## src/rtl/block_input.sv

```systemverilog
// Router input buffer: show-ahead circular FIFO with registered near-full (ret) flow control.
// Optional sticky overflow flag built only when BLOCK_INPUT_OVF_CHK_EN is defined.
module block_input #(
    parameter int DATA_WIDTH = 8,
    parameter int DEPTH      = 4
) (
    input  logic                         clk,
    input  logic                         rst,
    input  logic [DATA_WIDTH-1:0]        Data_in,
    input  logic                         val,
    output logic                         ret,
    input  logic                         read,
    output logic [DATA_WIDTH-1:0]        Data_out,
    output logic                         empty,
    output logic [$clog2(DEPTH+1)-1:0]   count,
    output logic                         err
);

    localparam int AW = $clog2(DEPTH);
    localparam int CW = $clog2(DEPTH+1);
    localparam logic [CW-1:0] FULL_CNT = CW'(DEPTH);
    localparam logic [CW-1:0] HI_CNT   = CW'(DEPTH - 1);
    localparam logic [CW-1:0] LO_CNT   = CW'(DEPTH - 2);

    typedef enum logic {
        ACCEPT = 1'b0,
        HOLD   = 1'b1
    } fc_state_t;

    fc_state_t               state, state_nxt;
    logic [DATA_WIDTH-1:0]   mem [DEPTH];
    logic [AW-1:0]           wr_ptr, rd_ptr;
    logic [CW-1:0]           count_q, count_nxt;
    logic                    rd_acc, wr_acc;

    // A read frees a slot in the same edge, so a full buffer still accepts a write alongside it.
    assign rd_acc = read && (count_q != '0);
    assign wr_acc = val && ((count_q < FULL_CNT) || rd_acc);

    always_comb begin
        count_nxt = count_q;
        case ({wr_acc, rd_acc})
            2'b10:   count_nxt = count_q + CW'(1);
            2'b01:   count_nxt = count_q - CW'(1);
            default: count_nxt = count_q;
        endcase
    end

    always_ff @(posedge clk or negedge rst) begin
        if (!rst) begin
            wr_ptr  <= '0;
            rd_ptr  <= '0;
            count_q <= '0;
            for (int i = 0; i < DEPTH; i++) begin
                mem[i] <= '0;
            end
        end else begin
            count_q <= count_nxt;
            if (wr_acc) begin
                mem[wr_ptr] <= Data_in;
                wr_ptr      <= wr_ptr + AW'(1);
            end
            if (rd_acc) begin
                rd_ptr <= rd_ptr + AW'(1);
            end
        end
    end

    // Flow control looks at next occupancy so ret rises one slot early for the in-flight flit.
    always_ff @(posedge clk or negedge rst) begin
        if (!rst) begin
            state <= ACCEPT;
        end else begin
            state <= state_nxt;
        end
    end

    always_comb begin
        state_nxt = state;
        case (state)
            ACCEPT:  if (count_nxt >= HI_CNT) state_nxt = HOLD;
            HOLD:    if (count_nxt <= LO_CNT) state_nxt = ACCEPT;
            default: state_nxt = ACCEPT;
        endcase
    end

    assign ret      = (state == HOLD);
    assign count    = count_q;
    assign empty    = (count_q == '0);
    assign Data_out = mem[rd_ptr];

`ifdef BLOCK_INPUT_OVF_CHK_EN
    logic err_q;

    always_ff @(posedge clk or negedge rst) begin
        if (!rst) begin
            err_q <= 1'b0;
        end else if (val && !wr_acc) begin
            err_q <= 1'b1;
        end
    end

    assign err = err_q;
`else
    assign err = 1'b0;
`endif

endmodule

```

## config.mk

```make
export PLATFORM = asap7
export DESIGN_NAME = block_input
export DESIGN_NICKNAME = d
export VERILOG_FILES = /design/src/rtl/block_input.sv
export SDC_FILE = /design/constraint.sdc
export NUM_CORES = 1
export LEC_CHECK = 0
export ABC_AREA = 1
export BUFFER_PORTS_ARGS = -buffer_cell BUFx3_ASAP7_75t_R
export CAP_MARGIN = 20
export CORE_MARGIN = 1.2
export CORE_UTILIZATION = 35
export CORNER = TC
export DETAILED_ROUTE_END_ITERATION = 7
export GPL_ROUTABILITY_DRIVEN = 0
export PLACE_DENSITY = 0.58
export SETUP_SLACK_MARGIN = 30.0
export SYNTH_ARGS = -nofsm -noshare
export SYNTH_HDL_FRONTEND = slang
export SYNTH_SLANG_ARGS = --single-unit
```

## constraint.sdc

```tcl
# times in ps, capacitances in fF
create_clock -name clk -period 240 [get_ports clk]
set_input_delay 12 -clock clk [delete_from_list [all_inputs] [get_ports clk]]
set_output_delay 12 -clock clk [all_outputs]
set_load 2 [all_outputs]
```

Yosys cells after proc, flatten, opt, wreduce, memory -nomap -nowiden:

Index checks and enable logic that the tools add are counted.

* register bits: 40
* input bits: 12

* add/sub/neg operators: 4
* magnitude comparators: 6
* equality and inequality tests: 2
* muxes and demuxes: 10
* bitwise logic cells: 3
* reduce and logical (&&, ||, !) cells: 6

Operator list (count)
* 32-bit bitwise mux: 1
* 8-bit two-way mux: 3
* 8-bit binary-select mux with 2-bit select: 1
* 8-bit demux with 2-bit select: 1
* 3-bit >= comparator (second input constant): 2
* 2-bit inverter with 3-bit output: 2
* 3-bit one-hot mux with 2 select lines: 1
* 2-bit by 1-bit adder with 2-bit output (second input constant): 2
* 3-bit by 1-bit adder with 3-bit output (second input constant): 1
* 3-bit by 2-bit >= comparator with 1-bit output (second input constant): 1
* 3-bit by 2-bit less-or-equal comparator with 1-bit output (second input constant): 1
* 1-bit logical AND: 3
* 3-bit logical NOT: 1
* 3-bit by 1-bit less-than comparator with 1-bit output (second input constant): 1
* 3-bit less-than comparator (second input constant): 1
* 3-bit nonzero test: 1
* 3-bit by 1-bit subtractor with 3-bit output (second input constant): 1
* 2-bit by 1-bit equality test with 1-bit output (second input constant): 1
* 2-bit equality test (second input constant): 1
* 1-bit two-way mux: 2
* 1-bit one-hot mux with 2 select lines: 1
* 1-bit logical OR: 1
* 1-bit inverter: 1

Depth between registers and ports, before layout:

Gate-level depths: netlist of the first run.

* word-level depth: 9
* depth in mapped cells: 7

Worst setup path after synthesis of the first run:

No wires, ideal clock.

* path kind: register to register
* from: reg count_q[2] (netlist: count[2])
* to: reg mem[16] (netlist name)
* data arrival time: 219.1 ps
* required time: 221.2 ps
* path slack: 2.1 ps
* cell stages (with the launch flop): 7
* buffers on the path: 2
* period minus slack after synthesis: 237.9 ps
* cells stage by stage: DFFASRHQNx1 > BUFx6f > OAI21x1 > NOR2x2 > NAND2x2 > BUFx6f > OA21x2

* longest elaborated chain between the ends: 4
* elaborated cells between the ends (all ways): 5
* classes of those cells: order compare: 1; reduce/logical: 4

Ends and longest elaborated chain
* start, declared: line 33 `logic [CW-1:0] count_q, count_nxt;`
* start signal, assigned: line 58 `count_q <= count_nxt;`
* parallel branches: the longest is 2 deep, another holds 3-bit less-than comparator
* 1-bit logical OR *: line 38 `assign wr_acc = val && ((count_q < FULL_CNT) || rd_acc);`
* 1-bit logical AND *: line 38
* end signal, assigned by index: line 60 `mem[wr_ptr] <= Data_in;`
* end, declared: line 31 `logic [DATA_WIDTH-1:0] mem [DEPTH];`

Mark *: on every way between the ends.
A chain may end at the register's enable or synchronous reset.

Worst setup path in the final report of the first run:

* from: reg rd_ptr[1]
* to: out Data_out[0]

* longest elaborated chain between the ends: 4

Ends and longest elaborated chain
* start, declared: line 32 `logic [AW-1:0] wr_ptr, rd_ptr;`
* start signal, assigned: line 64 `rd_ptr <= rd_ptr + AW'(1);`
* 2-bit inverter with 3-bit output (implied by the code): line 90 `assign Data_out = mem[rd_ptr];`
* 8-bit binary-select mux with 2-bit select: line 90
* 8-bit two-way mux (implied by the code) (2 in series): line 90
* end, declared: line 13 `output logic [DATA_WIDTH-1:0] Data_out,`

Every way passes these cells. The select of a mux whose other input is x is not followed.

==> results of run 1 <==
path summary, 6_finish.rpt:
check | start | end | cells after the start
setup / recovery | rd_ptr[1] | Data_out[0] | 6
hold / removal | val | count[2] | 5
setup reg to reg | count[2] | ret | 8
hold reg to reg | mem[6] | mem[6] | 2
max in group asynchronous | rst | mem[10] | 3
min in group asynchronous | rst | mem[7] | 3
worst min-delay path: cells and delay by family:
family                 cells  cell delay (ps)
and+or+nand+nor            1               17
AOI/OAI and AO/OA          2               25
buffers and inverters      2               24
placed cells by master (no fill, tap or decap):
master       count
TIELOx1          1
AO21x1          32
BUFx6f          18
OA21x2          32
BUFx2           28
BUFx3           40
INVx4            1
XNOR2x2          1
NAND2x2         15
AOI21x1          6
NAND3x1          2
BUFx8            1
AND2x2           1
NOR2x2           1
NAND3x2          1
INVx2            5
DFFASRHQNx1     40
XOR2x2           4
TIEHIx1         40
INVx1            9
OAI21x1          4
NOR3x1           1
OR3x1            2
INVx3            1
NOR2x1           5
NAND2x1         30
layer usage:
| layer | vias up | part of all wire, % | routed length (microns) |
|---|---|---|---|
| M1 | 854 | - | - |
| M2 | 1256 | 38 | 229 |
| M3 | 105 | 51 | 309 |
| M4 | 19 | 7.4 | 45 |
| M5 | 0 | 3.3 | 20 |
| M6 | 0 | 0 | 0 |
| M7 | - | 0 | 0 |
logic make-up after synthesis:
family                    after synthesis
DFF                                    40
buffers and inverters                  31
other                                   2
xor gates and xnor gates                5
AOI/OAI and AO/OA                      74
and+or+nand+nor                        58
power by group through the flow:
stage	clock network (uW)	logic (uW)	registers, uW
detailed placement	0	613	420
floorplan	0	519	402
finish	105	748	413
global route	112	785	420
global placement	0	609	420
CTS	106	704	407
synth_stat cells:
cell / number
AND2x2: 1
AO21x1: 32
AOI21x1: 6
BUFx12f: 1
BUFx2: 7
BUFx6f: 7
DFFASRHQNx1: 40
INVx1: 15
INVx2: 1
NAND2x1: 43
NAND2x2: 2
NAND3x1: 3
NOR2x1: 5
NOR2x2: 1
NOR3x1: 1
OA21x2: 32
OAI21x1: 4
OR3x1: 2
TIEHIx1: 1
TIELOx1: 1
XNOR2x2: 1
XOR2x2: 4
through the flow:
| stage | setup WS, ps | cell area, sq um | hold WS (ps) |
|---|---|---|---|
| global placement | 14.0 | 36.7 | 35.3 |
| global route | -25.0 | 42.6 | 2.21 |
| finish | -13.9 | 42.6 | 5.66 |
| detailed placement | 14.4 | 36.7 | 35.1 |
| floorplan | 3.20 | 33.5 | -9.16 |
| CTS | -15.9 | 41.2 | 0.218 |
sequential cells by signal (all words and copies together), names as in the netlist:
signal	flops
count	3
mem	32
wr_ptr	2
rd_ptr	2
ret	1
final cells by class:
| cell class | instances | area share (%) |
|---|---|---|
| flip-flops and latches | 40 | 35.6 |
| well taps | 68 | 4.66 |
| clock buffers | 8 | 1.61 |
| repair buffers | 79 | 18.0 |
| multi-input cells | 137 | 34.0 |
| inverters | 16 | 1.99 |
| tie cells | 41 | 4.21 |
what timing repair did:
action | CTS | global route
setup endpoints to repair | 48 | 48
gates cloned | 0 | 2
pin swaps | 14 | 14
setup buffers | 17 | 4
hold buffers | 18 | 1
endpoints found under the hold margin | 72 | 2
gates resized for setup | 19 | 21
==> results.json, run 1 <==
{
  "grt_pass1_wl_microns": 960,
  "cp_top_family": "flip-flops",
  "synth_area_per_cell_sq_um": 0.149,
  "comb_power_share_pct": 59.1,
  "cts_buffer_depth": 2,
  "synth_seq_cells": 40,
  "syn_to_final_growth_pct": 35.9,
  "cp-end-kind": "output pin",
  "clock-root-buffer": "BUFx2",
  "synth_top_area_cell": "DFFASRHQNx1",
  "clockPowerShare_pct": 8.3,
  "p_int_uw": 804,
  "grt-busiest-layer": "M3",
  "rsz0062_at_grt": "yes",
  "wire_per_inst_microns": 1.56,
  "timing.final.crit_share_pct": 106,
  "p_leak_uw": 0.0313,
  "drive_above_1_share_pct": 46.4,
  "p_per_area_mw_per_mm2": 29700,
  "critPathKind": "reg2out",
  "p_seq_share_pct": 32.6,
  "slowest_delay_ps": 72,
  "drtIter0Drc": 43,
  "power_uw": 1270,
  "fin_skew_ps": 4.68,
  "final_util_pct": 49.4,
  "syn_inst": 210,
  "cp_data_arrival_time_ps": 242,
  "synth_simple_gate_area_share_pct": 17.7,
  "synth_compound_area_share_pct": 23.1,
  "cts_sinks": 40,
  "wl_microns": 605,
  "worstMarginPinSlew_ps": 178,
  "grt_pass1_vias": 2125,
  "hpwl_microns": 386,
  "cp-start-kind": "flip-flop",
  "worst_hold_path_type": "in2reg",
  "drv_slew": 0,
  "initial_utilization_pct": 36.3,
  "cp_max_fo": 5,
  "synth_comb_area_leader": "compound AO/OA/AOI/OAI gates",
  "firstDrtPassIters": 3,
  "required_ps": 228,
  "status": "finished, violations left",
  "ioPinCount": 26,
  "fmax_mhz": 3940,
  "clock_latency_ps": 53,
  "remaining_drc_errors": 0,
  "setup_viol": 8,
  "slowest_stage": "DFFASRHQNx1",
  "die_area_sq_um": 141,
  "synth_cell_types": 22,
  "ir_worst_vdd_uv": 6030,
  "m3_usage_pct": 11.6,
  "seq_area_sq_um": 15.2,
  "p_sw_share_pct": 36.5,
  "rrSetupSlack_ps": 17,
  "grtUsagem2_pct": 11.3,
  "worst_slack_ps": -13.9,
  "dieHeight_microns": 11.9,
  "num_rows": 34,
  "multi_input_area_sq_um": 14.5,
  "synthAdderAreaFrac_pct": 0,
  "overflow": 0,
  "m4_usage_pct": 1.59,
  "coreArea_sq_um": 86.3,
  "dr_total_vias": 2234,
  "cts-htree-levels": 2,
  "synth_area_leaders": "DFFASRHQNx1 (48%), NAND2x1 (12%), OA21x2 (10%), AO21x1 (8.9%), BUFx6f (3.3%)",
  "cts_tree": "done",
  "ys_seq_area_share_pct": 48.4,
  "tns_ps": -92.9,
  "grt_max_degree": 41,
  "viasPerCell": 5.74,
  "fill_cells": 472,
  "ys_warn_count": 1,
  "placed_cells": 339,
  "synth_xor_area_share_pct": 2.56,
  "min_period_ps": 254,
  "grt_usage_pct": 5.41,
  "max-slew-margin-rel_pct": 44.3,
  "hold_violations": 0,
  "cts_buffers": 5,
  "violations": "setup timing",
  "antenna_left": 0,
  "switchingPower_uw": 462,
  "path_buf_inv": 3,
  "num_antenna_cells": 0,
  "port_buffers": 24,
  "final_cell_count_no_fill": 389,
  "die_w_microns": 11.9,
  "mappedNetlistArea_sq_um": 31.3,
  "nets": 332,
  "maxCapViolations": 0,
  "worstPathCellList": "INVx2 > BUFx3 > AO21x1 > AO21x1 > NAND2x1 > BUFx3",
  "clk_pin_slew_ps": 34,
  "synth.top_cell.area_share_pct": 48.4
}
No activity file was read; power rests on OpenSTA's default activity.
==> run 2, diff against run 1 <==
--- a/config.mk
+++ b/config.mk
@@ -9,11 +9,11 @@
 export BUFFER_PORTS_ARGS = -buffer_cell BUFx3_ASAP7_75t_R
 export CAP_MARGIN = 20
 export CORE_MARGIN = 1.2
-export CORE_UTILIZATION = 35
+export CORE_UTILIZATION = 45
 export CORNER = TC
 export DETAILED_ROUTE_END_ITERATION = 7
 export GPL_ROUTABILITY_DRIVEN = 0
-export PLACE_DENSITY = 0.58
+export PLACE_DENSITY = 0.7
 export SETUP_SLACK_MARGIN = 30.0
 export SYNTH_ARGS = -nofsm -noshare
 export SYNTH_HDL_FRONTEND = slang
==> results.json, run 2 (synthesized netlist as in run 1, its figures left out) <==
{
  "fmax_mhz": 3870,
  "grt_pass1_wl_microns": 955,
  "setup_viol": 8,
  "clk_pin_slew_ps": 37,
  "die_w_microns": 10.7,
  "firstDrtPassIters": 3,
  "p_per_area_mw_per_mm2": 29700,
  "multi_input_area_sq_um": 15.0,
  "ioPinCount": 26,
  "min_period_ps": 258,
  "cts_buffers": 5,
  "dieHeight_microns": 10.7,
  "rsz0062_at_grt": "yes",
  "drtIter0Drc": 32,
  "ir_worst_vdd_uv": 6250,
  "wl_microns": 571,
  "initial_utilization_pct": 46.8,
  "dr_total_vias": 2188,
  "largest_reg_flops": 32,
  "postPlaceCellArea_sq_um": 36.3,
  "worst_slack_ps": -18.2,
  "num_rows": 30,
  "grt_max_degree": 41,
  "fin_skew_ps": 5.40,
  "cts-htree-levels": 2,
  "p_leak_uw": 0.0295,
  "antenna_left": 0,
  "violations": "setup timing",
  "remaining_drc_errors": 0,
  "cts_sinks": 40,
  "viasPerCell": 5.90,
  "timing.final.crit_share_pct": 108,
  "coreArea_sq_um": 66.9,
  "max-slew-margin-rel_pct": 46.5,
  "drive_above_1_share_pct": 45.7,
  "drv_slew": 0,
  "num_antenna_cells": 0,
  "cp_data_arrival_time_ps": 246,
  "design_area_sq_um": 41.5,
  "regMostFlops": "mem",
  "overflow": 0,
  "fill_cells": 359,
  "cts_tree": "done",
  "worst_hold_path_type": "in2reg",
  "wire_per_inst_microns": 1.54,
  "status": "finished, violations left",
  "clock_latency_ps": 53,
  "final_cell_mix": "DFFASRHQNx1 (40), TIEHIx1 (40), BUFx3 (39)",
  "critPathKind": "reg2out",
  "nets": 322,
  "cts_buffer_depth": 2,
  "worstMarginPinSlew_ps": 171,
  "hpwl_microns": 376,
  "required_ps": 228,
  "hold_violations": 0,
  "syn_to_final_growth_pct": 32.4,
  "final_util_pct": 62.0,
  "port_buffers": 24,
  "cp_max_fo": 16,
  "cp-start-kind": "flip-flop",
  "seq_area_sq_um": 15.2,
  "grt_usage_pct": 6.56,
  "clock-root-buffer": "BUFx2",
  "maxCapViolations": 0,
  "cp-end-kind": "output pin",
  "grt_pass1_vias": 2142,
  "die_area_sq_um": 115
}
## run 2: changes by cell type in the layout (fill, tap and decap cells not counted), moves of 3 or more
cell     change
BUFx2        -4
BUFx6f       -9
INVx1        +3
NAND2x1      -5
NAND2x2      +6
## run 2: report_power, final
group,switching (uW),internal (uW)
combinational,317,394
sequential,79.8,337
clock,64.8,41.2
total,462,772
## run 2: repair_timing
action,4_1_cts,5_1_grt
gates resized for setup,16,17
setup buffers,13,1
endpoints found under the setup margin,48,50
pin swaps,9,8
endpoints found under the hold margin,72,0
hold buffers,18,0
cloned,2,0
## run 2: layout make-up
| cell class | count | share of cell area, % |
|---|---|---|
| Inverter | 16 | 1.83 |
| Clock buffer | 7 | 1.48 |
| Tap cell | 60 | 4.22 |
| Multi-Input combinational cell | 138 | 36.1 |
| Tie cell | 41 | 4.32 |
| Timing Repair Buffer | 68 | 15.3 |
| Clock inverter | 1 | 0.211 |
| Sequential cell | 40 | 36.6 |
## run 2: path summary, 6_finish.rpt
kind | start | end | slack (ps) | depth (start not counted)
max | rd_ptr[1] | Data_out[7] | -18 | 5
min | val | ret | 2 | 5
max reg2reg | count[2] | ret | 10 | 7
min reg2reg | mem[7] | mem[7] | 66 | 2
max in group asynchronous | rst | count[0] | 188 | 3
min in group asynchronous | rst | mem[11] | 16 | 3
## run 2: worst max-delay path: stages (launching register included)
cell and delay, ps:
DFFASRHQNx1 74, BUFx4f 36, AO21x1 25, AO21x1 24
NAND2x1 13, BUFx3 20
## run 2: stage by stage
stage | cells | worst slack, ps | power (uW) | setup TNS, ps | hold WS (ps)
finish | 371 | -18.2 | 1230 | -136 | 1.89
floorplan | 249 | 3.20 | 921 | 0 | -9.16
global placement | 329 | 11.0 | 1020 | 0 | 34.3
CTS | 370 | -18.8 | 1200 | -143 | 0.849
global route | 371 | -31.1 | 1280 | -236 | 1.18
detailed placement | 329 | 5.86 | 1030 | 0 | 34.6
## run 2: layer usage
| metal | share of wire [%] | vias to the layer above | wire (microns) | track usage [%] |
|---|---|---|---|---|
| M7 | 0 | - | 0 | 0 |
| M3 | 53 | 105 | 301 | 14.3 |
| M2 | 36 | 1228 | 205 | 13.6 |
| M5 | 3.0 | 0 | 17 | 1.89 |
| M6 | 0 | 0 | 0 | 0 |
| M4 | 8.1 | 20 | 46 | 2.00 |
| M1 | - | 835 | - | - |
